## config.mk

```make
export PLATFORM = ihp-sg13g2
export DESIGN_NAME = sdram_ctrl_refseq
export DESIGN_NICKNAME = d
export VERILOG_FILES = /design/src/rtl/sdram_ctrl_refseq_pkg.sv /design/src/rtl/sdram_ctrl_dly.sv /design/src/rtl/sdram_ctrl_refseq.sv
export SDC_FILE = /design/constraint.sdc
export NUM_CORES = 1
export LEC_CHECK = 0
export ABC_CLOCK_PERIOD_IN_PS = 3500
export BUFFER_PORTS_ARGS = -buffer_cell sg13g2_buf_4
export CAP_MARGIN = 20
export CORE_MARGIN = 20
export CORE_UTILIZATION = 30
export DETAILED_ROUTE_END_ITERATION = 10
export GPL_ROUTABILITY_DRIVEN = 0
export GPL_TIMING_DRIVEN = 0
export PLACE_DENSITY_LB_ADDON = 0.05
export SLEW_MARGIN = 30
export SYNTH_ARGS = -nofsm -noshare
export SYNTH_HDL_FRONTEND = slang
export SYNTH_SLANG_ARGS = --single-unit
```

## constraint.sdc

```tcl
create_clock -name clk -period 3.5 [get_ports clk]
set_input_delay 0 -clock clk [delete_from_list [all_inputs] [get_ports clk]]
set_output_delay 0 -clock clk [all_outputs]
set_load 0.02 [all_outputs]
```

## src/rtl/sdram_ctrl_refseq_pkg.sv

```systemverilog
// sdram_ctrl_refseq_pkg
//   Shared definitions for the SDRAM controller slice. It holds the SDRAM
//   command encodings ({cs_n, ras_n, cas_n, we_n}) and the delay-counter
//   width. The access engine uses the same encodings.
package sdram_ctrl_refseq_pkg;

  // Width of the shared wait-state down-counter.
  localparam int DLY_W = 14;

  typedef logic [3:0] sdram_cmd_t;

  localparam sdram_cmd_t CMD_NOP  = 4'b0111;
  localparam sdram_cmd_t CMD_PALL = 4'b0010;
  localparam sdram_cmd_t CMD_AREF = 4'b0001;
  localparam sdram_cmd_t CMD_MRS  = 4'b0000;

  // PRECHARGE ALL is selected by A10 high.
  localparam logic [11:0] ADDR_PALL = 12'h400;

endpackage

```

## src/rtl/sdram_ctrl_dly.sv

```systemverilog
// sdram_ctrl_dly
//   Loadable down-counter with a zero flag. It holds at zero until it is
//   loaded again. Reset loads RST_VAL so that a wait can start straight
//   out of reset.
// Ports:
//   clk      - clock
//   rst      - synchronous active-high reset (loads RST_VAL)
//   load     - load load_val this edge (has priority over the count)
//   load_val - value to load
//   zero     - counter currently reads zero
module sdram_ctrl_dly #(
  parameter int           W       = 14,
  parameter logic [W-1:0] RST_VAL = {W{1'b0}}
) (
  input  logic         clk,
  input  logic         rst,
  input  logic         load,
  input  logic [W-1:0] load_val,
  output logic         zero
);

  localparam logic [W-1:0] ONE = W'(1);

  logic [W-1:0] cnt_r;

  // Count register: load, otherwise decrement until it reaches zero.
  always_ff @(posedge clk) begin
    if (rst) begin
      cnt_r <= RST_VAL;
    end else if (load) begin
      cnt_r <= load_val;
    end else if (cnt_r != {W{1'b0}}) begin
      cnt_r <= cnt_r - ONE;
    end else begin
      cnt_r <= cnt_r;
    end
  end

  assign zero = (cnt_r == {W{1'b0}});

endmodule

```

## src/rtl/sdram_ctrl_refseq.sv

```systemverilog
// sdram_ctrl_refseq
//   SDRAM power-up init and refresh command sequencer. After reset it waits
//   INIT_CYCLES, then issues PALL, INIT_REFS x AREF and MRS, and then raises
//   init_done. After that, a refresh request (ref_req) that is granted while
//   the access engine is idle (bus_idle) produces PALL followed by AREF,
//   with tRP and tRFC respected.
// Ports:
//   clk        - sole clock
//   rst        - synchronous active-high reset
//   ref_req    - refresh request level from the refresh timer (the timer's
//                "ref"; renamed because ref is a reserved word)
//   bus_idle   - access engine idle and preemptable; sampled only in IDLE
//   refreshing - refresh sequence in progress (ack to timer/access engine)
//   init_done  - init complete; stays set until reset
//   cmd_own    - this block drives the SDRAM command/address bus
//   cmd        - {cs_n, ras_n, cas_n, we_n}
//   addr       - SDRAM address bus
//   ba         - bank address
// All outputs are registered and are derived from the next state.
module sdram_ctrl_refseq
  import sdram_ctrl_refseq_pkg::*;
#(
  parameter int          INIT_CYCLES = 10000,
  parameter int          INIT_REFS   = 2,
  parameter int          T_RP        = 2,
  parameter int          T_RFC       = 7,
  parameter int          T_MRD       = 2,
  parameter logic [11:0] MODE_REG    = 12'h022
) (
  input  logic        clk,
  input  logic        rst,
  input  logic        ref_req,
  input  logic        bus_idle,
  output logic        refreshing,
  output logic        init_done,
  output logic        cmd_own,
  output logic [3:0]  cmd,
  output logic [11:0] addr,
  output logic [1:0]  ba
);

  // A wait of N cycles loads N-1. The load happens on entry to the command
  // state, so the command cycle itself counts toward the delay.
  localparam logic [DLY_W-1:0] LD_INIT = DLY_W'(INIT_CYCLES - 1);
  localparam logic [DLY_W-1:0] LD_RP   = DLY_W'(T_RP - 1);
  localparam logic [DLY_W-1:0] LD_RFC  = DLY_W'(T_RFC - 1);
  localparam logic [DLY_W-1:0] LD_MRD  = DLY_W'(T_MRD - 1);
  localparam logic [3:0]       REFS_L  = 4'(INIT_REFS);

  typedef enum logic [3:0] {
    S_INIT_WAIT = 4'd0,
    S_INIT_PALL = 4'd1,
    S_INIT_TRP  = 4'd2,
    S_INIT_REF  = 4'd3,
    S_INIT_TRFC = 4'd4,
    S_INIT_MRS  = 4'd5,
    S_INIT_TMRD = 4'd6,
    S_IDLE      = 4'd7,
    S_PALL      = 4'd8,
    S_TRP       = 4'd9,
    S_AREF      = 4'd10,
    S_TRFC      = 4'd11
  } state_t;

  state_t           state_r;
  state_t           state_nxt_s;
  logic [3:0]       ref_cnt_r;
  logic             more_refs_s;
  logic             dly_load_s;
  logic [DLY_W-1:0] dly_val_s;
  logic             dly_zero_s;

  // ref_cnt_r counts the init AREFs issued so far, including the one in progress.
  assign more_refs_s = (ref_cnt_r < REFS_L);

  sdram_ctrl_dly #(
    .W       (DLY_W),
    .RST_VAL (LD_INIT)
  ) u_dly (
    .clk      (clk),
    .rst      (rst),
    .load     (dly_load_s),
    .load_val (dly_val_s),
    .zero     (dly_zero_s)
  );

  // Next-state decode and delay-counter load control.
  // A command state exits directly when its delay is a single cycle.
  always_comb begin
    state_nxt_s = state_r;
    dly_load_s  = 1'b0;
    dly_val_s   = {DLY_W{1'b0}};
    case (state_r)
      S_INIT_WAIT: begin
        if (dly_zero_s) begin
          state_nxt_s = S_INIT_PALL;
          dly_load_s  = 1'b1;
          dly_val_s   = LD_RP;
        end else begin
          state_nxt_s = S_INIT_WAIT;
        end
      end
      S_INIT_PALL, S_INIT_TRP: begin
        if (dly_zero_s) begin
          state_nxt_s = S_INIT_REF;
          dly_load_s  = 1'b1;
          dly_val_s   = LD_RFC;
        end else begin
          state_nxt_s = S_INIT_TRP;
        end
      end
      S_INIT_REF, S_INIT_TRFC: begin
        if (dly_zero_s) begin
          dly_load_s = 1'b1;
          if (more_refs_s) begin
            state_nxt_s = S_INIT_REF;
            dly_val_s   = LD_RFC;
          end else begin
            state_nxt_s = S_INIT_MRS;
            dly_val_s   = LD_MRD;
          end
        end else begin
          state_nxt_s = S_INIT_TRFC;
        end
      end
      S_INIT_MRS, S_INIT_TMRD: begin
        if (dly_zero_s) begin
          state_nxt_s = S_IDLE;
        end else begin
          state_nxt_s = S_INIT_TMRD;
        end
      end
      S_IDLE: begin
        if (ref_req && bus_idle) begin
          state_nxt_s = S_PALL;
          dly_load_s  = 1'b1;
          dly_val_s   = LD_RP;
        end else begin
          state_nxt_s = S_IDLE;
        end
      end
      S_PALL, S_TRP: begin
        if (dly_zero_s) begin
          state_nxt_s = S_AREF;
          dly_load_s  = 1'b1;
          dly_val_s   = LD_RFC;
        end else begin
          state_nxt_s = S_TRP;
        end
      end
      S_AREF, S_TRFC: begin
        if (dly_zero_s) begin
          state_nxt_s = S_IDLE;
        end else begin
          state_nxt_s = S_TRFC;
        end
      end
      default: begin
        state_nxt_s = S_INIT_WAIT;
        dly_load_s  = 1'b1;
        dly_val_s   = LD_INIT;
      end
    endcase
  end

  // State register and registered command/status outputs.
  always_ff @(posedge clk) begin
    if (rst) begin
      state_r    <= S_INIT_WAIT;
      ref_cnt_r  <= 4'd0;
      cmd        <= CMD_NOP;
      addr       <= 12'h000;
      ba         <= 2'b00;
      refreshing <= 1'b0;
      init_done  <= 1'b0;
      cmd_own    <= 1'b1;
    end else begin
      state_r    <= state_nxt_s;
      ref_cnt_r  <= (state_nxt_s == S_INIT_REF) ? (ref_cnt_r + 4'd1) : ref_cnt_r;
      cmd_own    <= (state_nxt_s != S_IDLE);
      refreshing <= (state_nxt_s inside {S_PALL, S_TRP, S_AREF, S_TRFC});
      // IDLE is reachable only through the end of init.
      init_done  <= init_done | (state_nxt_s == S_IDLE);
      ba         <= 2'b00;
      case (state_nxt_s)
        S_INIT_PALL, S_PALL: begin
          cmd  <= CMD_PALL;
          addr <= ADDR_PALL;
        end
        S_INIT_REF, S_AREF: begin
          cmd  <= CMD_AREF;
          addr <= 12'h000;
        end
        S_INIT_MRS: begin
          cmd  <= CMD_MRS;
          addr <= MODE_REG;
        end
        default: begin
          cmd  <= CMD_NOP;
          addr <= 12'h000;
        end
      endcase
    end
  end

endmodule

```

==> results of run 1 <==
registers in the layout (all words and copies together) (netlist names):
name and count:
init_done 1, u_dly.cnt_r 14, ref_cnt_r 4, refreshing 1
cmd_own 1, state_r 3, cmd 3, addr 2
metrics by stage:
stage               hold WS, ps  setup slack, ps  total power [µW]  cells
global route                174             1420               665    256
finish                      138             1540               641    256
global placement            233             1580               462    239
floorplan                   192             2020               458    228
CTS                         132             1540               648    256
detailed placement          233             1580               463    244
cell usage after synthesis (all sizes together), types with 3 or more instances:
cell | n | share of area, %
nor2b | 9 | 2.7
nor3 | 15 | 4.8
mux2 | 4 | 2.4
dfrbpq | 29 | 47
nand3b | 5 | 2.1
and2 | 3 | 0.91
a21oi | 10 | 3.0
inv | 5 | 0.91
nand2 | 9 | 2.2
o21ai | 14 | 4.2
or2 | 3 | 0.97
a21o | 3 | 1.3
or3 | 3 | 1.3
nand3 | 7 | 2.1
xnor2 | 5 | 2.4
buf | 19 | 5.9
nor4 | 7 | 3.3
a221oi | 3 | 1.5
nand2b | 8 | 2.4
nor2 | 20 | 5.0
and3 | 3 | 1.3
cells in the final DEF, fill, tap and decap left out, types with 2 or more instances in the layout:
cell type,count
dfrbpq_1,29
tiehi,29
buf_4,23
buf_1,20
nor2_1,19
o21ai_1,14
nor3_1,14
tielo,12
a21oi_1,10
nand2_1,9
nor2b_1,9
inv_1,8
nand2b_1,8
nand3_1,7
nor4_1,5
nand3b_1,5
xnor2_1,5
mux2_1,4
and3_1,3
and2_1,3
a221oi_1,3
a21o_1,3
nor4_2,2
or3_1,2
or2_1,2
logic make-up after synthesis:
group	share of synthesized area, %
AO/OA/AOI/OAI	10.4
AND/OR/NAND/NOR	29.1
multiplexers	2.42
other	0.485
XOR/XNOR	2.91
flip-flops	47.5
buffers and inverters	7.27
cell type report:
| cell class | instances | area [µm²] |
|---|---|---|
| clock buffer | 9 | 131 |
| inverter | 5 | 27.2 |
| fill | 620 | 5770 |
| timing repair buffer | 16 | 196 |
| multi-input combinational | 133 | 1340 |
| tie | 41 | 298 |
| sequential | 29 | 1420 |
| clock inverter | 3 | 16.3 |
| buffer | 20 | 191 |
critical path: stages, from the launching register on:
cell and delay (ps):
dfrbpq_1 230, nor4_2 270, nand3_1 290, nor2_2 140
buf_1 200, a221oi_1 250, nor3_2 320, nand3b_1 140
routing by layer:
metal   track usage (%)  vias up  share of wire (%)
Metal5                0        -                  0
Metal1                -      753                  -
Metal3             6.68       12                 46
Metal4                0        0                1.1
Metal2             9.62      564                 53
worst min-delay path by stage:
stage	startpoint	to	slack, ps	cells after the start
finish	ref_req	refreshing$_SDFF_PP0_	140	5
CTS	ref_req	refreshing$_SDFF_PP0_	130	5
global route	rst	addr[10]$_SDFF_PP0_	170	3
floorplan	addr[10]$_SDFF_PP0_	addr[10]	190	0
global placement	cmd[2]$_SDFF_PP1_	cmd[2]	230	1
detailed placement	cmd[2]$_SDFF_PP1_	cmd[2]	230	1
report_power, final:
part           total (µW)  switching (µW)  internal [µW]
clock network         182            85.4           96.4
registers             435            2.13            433
logic                24.2            16.6           7.56
==> results by group, run 1 <==
Outcome
  – Status: finished clean

Worst setup path
  – Launch point of the critical path: u_dly.cnt_r[0]$_SDFFE_PP1P_
  – Worst EP required: approximately 3600 ps
  – R2r endpoint: u_dly.cnt_r[1]$_SDFFE_PP1P_
  – Critical Path Fanout Max: 8
  – RR Startpoint: u_dly.cnt_r[0]$_SDFFE_PP1P_
  – Worst setup SP type: flop
  – WS Path Type: flop to flop
  – Reg2reg path depth: 7
  – CP endpoint: u_dly.cnt_r[1]$_SDFFE_PP1P_
  – Worst reg-to-reg setup slack: 1540 ps
  – Endpoint type of the worst setup path: flop
  – WP data arrival: approximately 2100 ps

Layout
  – P&R area growth vs syn: 20.9%
  – Final instance area: between 3000 and 4000 µm²
  – Layout Utilization: 38.6%
  – Final net count: 259
  – Antenna Cells: 0
  – Fraction of layout instances using a drive strength above 1: between 10% and 20%

Global routing
  – Largest net degree at the start of global routing: 9
  – First-pass GRT wire length: approximately 8400 µm
  – Vias in the first global route: ~1400
  – Total GRT Usage: under 10%
  – Grt ovf: 0
  – Initial antenna violation count: 0

Timing
  – Measured slew at the worst slew-check pin: 439 ps
  – Number of setup violations in the final report: 0
  – Slew Viols, Final: 0
  – Setup_tns: 0 ps
  – Maximum clock rate: 511 MHz
  – Fin crit period: about 2000 ps
  – Hold Fails Final Rpt: 0
  – Period utilisation layout: 55.9%
  – Slew HR: just over 80%
  – Max-fanout violation count: 0
  – RSZ-0062 raised after global routing: false
  – Layout Skew: roughly 7.7 ps

Floorplan
  – Die Wd: between 100 and 150 µm
  – Starting density of the core: around a third
  – Row Count: 25
  – Die Area: 19600 µm²
  – Core area: roughly 9400 µm²
  – I/O pin count: 25
  – Tap cells: 0
  – Die height: about 140 µm

CTS
  – Post_cts resized: 0
  – CTS buffer count: 9
  – Clock sinks: 29
  – Clock Tree Buf Depth: 2
  – CTS Hold Buffers Added: 0
  – Post-CTS setup buffer count: 0
  – Clk slew on worst S/H paths: approximately 40 ps
  – Clk Latency, worst-skew pair: between 200 and 250 ps
  – CTS root buffer: buf_4
  – CTS tree: built
  – # H-tree levels: 3

Place
  – Placed inst area: 3470 µm²
  – Number of I/O port buffers: 11
  – Post-DP HPWL: 4120 µm

Route
  – Drt drc: 0
  – Vias: roughly 1300
  – Remaining antenna violation count: 0
  – Routed WL: ~5400 µm
  – Routed length on Metal4: just under 60 µm
  – DRT Metal2 WL: around 2900 µm
  – Metal3 wire len: ~2500 µm
  – DRT Pass-1 Iters: 4
  – DRT iter0 DRCs: ~50
  – Avg WL per Cell: roughly 21 µm
  – Vias/cell: a little over 5

Synth
  – Flops & latches, synth: 29
  – Top FF cell, synth: dfrbpq_1
  – Area of the mapped netlist: between 2000 and 3000 µm²
  – Mapped Avg Cell Area: between 15 and 20 µm²
  – Post-synth cell types: 33
  – Seq/Total Area, Yosys: roughly 47%
  – Gate Count Post-Synth: around 190
  – Yosys Warn Count: 1

Power
  – LEAKAGE: approximately 0.37 µW
  – Worst IR drop on VDD: 1390 µV
  – Power density cells: between 150 and 200 nW/µm²

Run
  – Maxcap violations: 0

Worst hold path
  – HP Class: input pin to flop
(Power assumes the default switching activity.)
==> run 2: changes to the inputs <==
- ABC_AREA: default -> 1
- ABC_CLOCK_PERIOD_IN_PS: 3500 -> 1700
- clock period: 3.5 -> 1.7 ns (I/O delays scaled with it)
==> results by group, run 2 <==
Outcome
  – Status: finished clean

Timing
  – Slew Viols, Final: 0 (unchanged)
  – Period utilisation layout: 98.0% (+42 points)
  – Fin crit period: 1670 ps (-291 ps)
  – Slew HR: 91.2% (+8.7 points)
  – Max-fanout violation count: 0 (unchanged)
  – Hold Fails Final Rpt: 0 (unchanged)
  – Number of setup violations in the final report: 0 (unchanged)
  – Setup_tns: 0 ps (unchanged)
  – Post-route setup slack: 33.9 ps (-1510 ps)
  – Hold WS: 13.7 ps (-124 ps)
  – RSZ-0062 raised after global routing: true
  – Maximum clock rate: 600 MHz (+17%)
  – Measured slew at the worst slew-check pin: 220 ps (-219 ps)
  – Layout Skew: 4.44 ps (-3.23 ps)

Layout
  – Leading cell type in the layout, fill and taps excluded: buf_1
  – Largest register FFs: 14 (unchanged)
  – Most frequent cells in the layout: buf_1 (46), nand2_1 (43), tiehi (29)
  – Antenna Cells: 0 (unchanged)
  – Most flop-heavy register: u_dly.cnt_r
  – Top flop regs: u_dly.cnt_r x14, ref_cnt_r x4
  – Fraction of layout instances using a drive strength above 1: 16.9% (+5.2 points)
  – Layout Utilization: 41.9% (+3.3 points)
  – Final net count: 322 (+24%)
  – P&R area growth vs syn: 31.1%

CTS
  – CTS Hold Buffers Added: 0 (unchanged)
  – CTS root buffer: buf_4
  – Clock sinks: 29 (unchanged)
  – Clock Tree Buf Depth: 2 (unchanged)
  – Clk Latency, worst-skew pair: 220 ps (about the same)
  – CTS tree: built
  – # H-tree levels: 3 (unchanged)
  – CTS buffer count: 9 (unchanged)
  – Clk slew on worst S/H paths: 40 ps (about the same)

Place
  – Post-DP HPWL: 4180 µm (+1.4%)
  – Pre-CTS WS: -316 ps (-1890 ps)
  – Number of I/O port buffers: 12 (+1)

Worst setup path
  – Endpoint type of the worst setup path: flop
  – WS Path Type: flop to flop
  – Critical Path Fanout Max: 7 (-1)
  – Slowest CP cell: dfrbpq_1
  – WP data arrival: 1770 ps (-290 ps)
  – Crit path buf inv count: 3 (+2)
  – Worst path cell trace: nor2_2, nand3_1, buf_4, nor2_2, nand4_1, buf_4, nor2_1, nor2b_1, nand2_1, nand2_2, nor2_2, nor3_2, nand3_1, buf_4, nand2_1, nand2_1
  – Largest stage delay on the critical path: 190 ps (-130 ps)
  – Worst EP required: 1800 ps (-1800 ps)
  – Worst setup SP type: flop
  – Top delay family on crit path: simple AND/OR/NAND/NOR gates

Synth
  – Mapped Avg Cell Area: 13.6 µm² (-14%)
  – Gate Count Post-Synth: 221 (+17%)
  – Post-synth cell types: 22 (-33%)
  – Most common library cells after synthesis: nand2_1 (46), dfrbpq_1 (29), inv_1 (26)
  – Area leader, netlist: dfrbpq_1
  – Flops & latches, synth: 29 (unchanged)
  – Area of the mapped netlist: 3000 µm² (+0.12%)
  – Synth top area share: 47.4% (-0.056 points)
  – Seq/Total Area, Yosys: 47.4% (-0.056 points)
  – Most frequent cell after synthesis: nand2_1
  – Yosys Warn Count: 1 (unchanged)
  – Synth area leaders: dfrbpq_1 (47%), nand2_1 (11%), nor2_1 (6.1%)
  – Top FF cell, synth: dfrbpq_1

Route
  – Routed WL: 5700 µm (+4.8%)
  – Vias/cell: 4.79 (-7.7%)
  – DRT Pass-1 Iters: 4 (unchanged)
  – Remaining antenna violation count: 0 (unchanged)
  – Avg WL per Cell: 17.9 µm (-16%)
  – Drt drc: 0 (unchanged)
  – DRT iter0 DRCs: 79 (+61%)
  – Vias: 1528 (+15%)

Global routing
  – Grt ovf: 0 (unchanged)
  – Initial antenna violation count: 0 (unchanged)
  – First-pass GRT wire length: 8990 µm (+7.2%)
  – Largest net degree at the start of global routing: 9 (unchanged)
  – Total GRT Usage: 4.25% (+0.26 points)
  – Vias in the first global route: 1537 (+11%)

Floorplan
  – Starting density of the core: 31.9% (+0.039 points)
  – I/O pin count: 25 (unchanged)
  – Row Count: 25 (unchanged)
  – Core area: 9390 µm² (unchanged)
  – Die Wd: 140 µm (about the same)
  – Tap cells: 0 (unchanged)
  – Die Area: 19600 µm² (about the same)
  – Die height: 140 µm (about the same)

Worst hold path
  – HP Class: input pin to flop

Power
  – LEAKAGE: 0.348 µW (-5.8%)
  – Worst IR drop on VDD: 2470 µV (+78%)
  – Power density cells: 351 nW/µm² (+98%)

Run
  – Maxcap violations: 0 (unchanged)
-- run 2: repair_timing --
| item | 4_1_cts | 5_1_grt |
|---|---|---|
| endpoints found under the setup margin | 19 | 16 |
| setup buffers | 12 | 22 |
| pin swaps | 6 | 13 |
| gates resized for setup | 5 | 10 |
-- run 2: worst reg2reg max path, delay by kind of cell, from the launching register on --
family | cells | stage delay [ps]
flip-flops | 1 | 190
AND/OR/NAND/NOR | 13 | 1010
buffers and inverters | 3 | 350
-- run 2: power breakdown --
part           switching [µW]  internal (µW)  total [µW]
Combinational            62.3           34.6        96.9
Clock                     173            198         372
Sequential               6.76            903         909
Total                     242           1140        1380
-- run 2: layout make-up --
type	count	area, µm²
buffer	16	123
clock buffer	9	131
clock inverter	3	16.3
fill	639	5460
inverter	26	151
multi-input combinational	148	1340
sequential	29	1420
tie	41	298
timing repair buffer	47	446
-- run 2: logic make-up after synthesis --
family | synth area share (%)
simple gates | 34.4
buf+inv | 8.84
flops | 47.4
compound gates | 5.93
xor+xnor | 2.91
other cells | 0.484
-- run 2: path summary, 6_finish.rpt --
check | startpoint | end | slack [ps] | depth (start not counted)
hold reg to reg | init_done$_SDFF_PP0_ | init_done$_SDFF_PP0_ | 300 | 2
setup reg to reg | u_dly.cnt_r[1]$_SDFFE_PP1P_ | u_dly.cnt_r[8]$_SDFFE_PP1P_ | 30 | 16
setup / recovery | u_dly.cnt_r[1]$_SDFFE_PP1P_ | u_dly.cnt_r[8]$_SDFFE_PP1P_ | 30 | 16
hold / removal | rst | u_dly.cnt_r[11]$_SDFFE_PP0P_ | 10 | 4
-- run 2: metal layers --
metal	vias up	global-route usage [%]	part of all wire, %	routed length, µm
Metal3	8	7.02	46	2620
Metal4	0	0	0.46	26
Metal2	659	10.4	53	3040
Metal1	861	-	-	-
Metal5	-	0	0	0
-- run 2: stage by stage --
step                      std cells  cell area (µm²)  total power (µW)
after floorplan                 260             3280               985
after global placement          272             3450              1010
after detailed placement        274             3470              1010
after CTS                       298             3740              1390
after global routing            319             3930              1440
final                           319             3930              1380
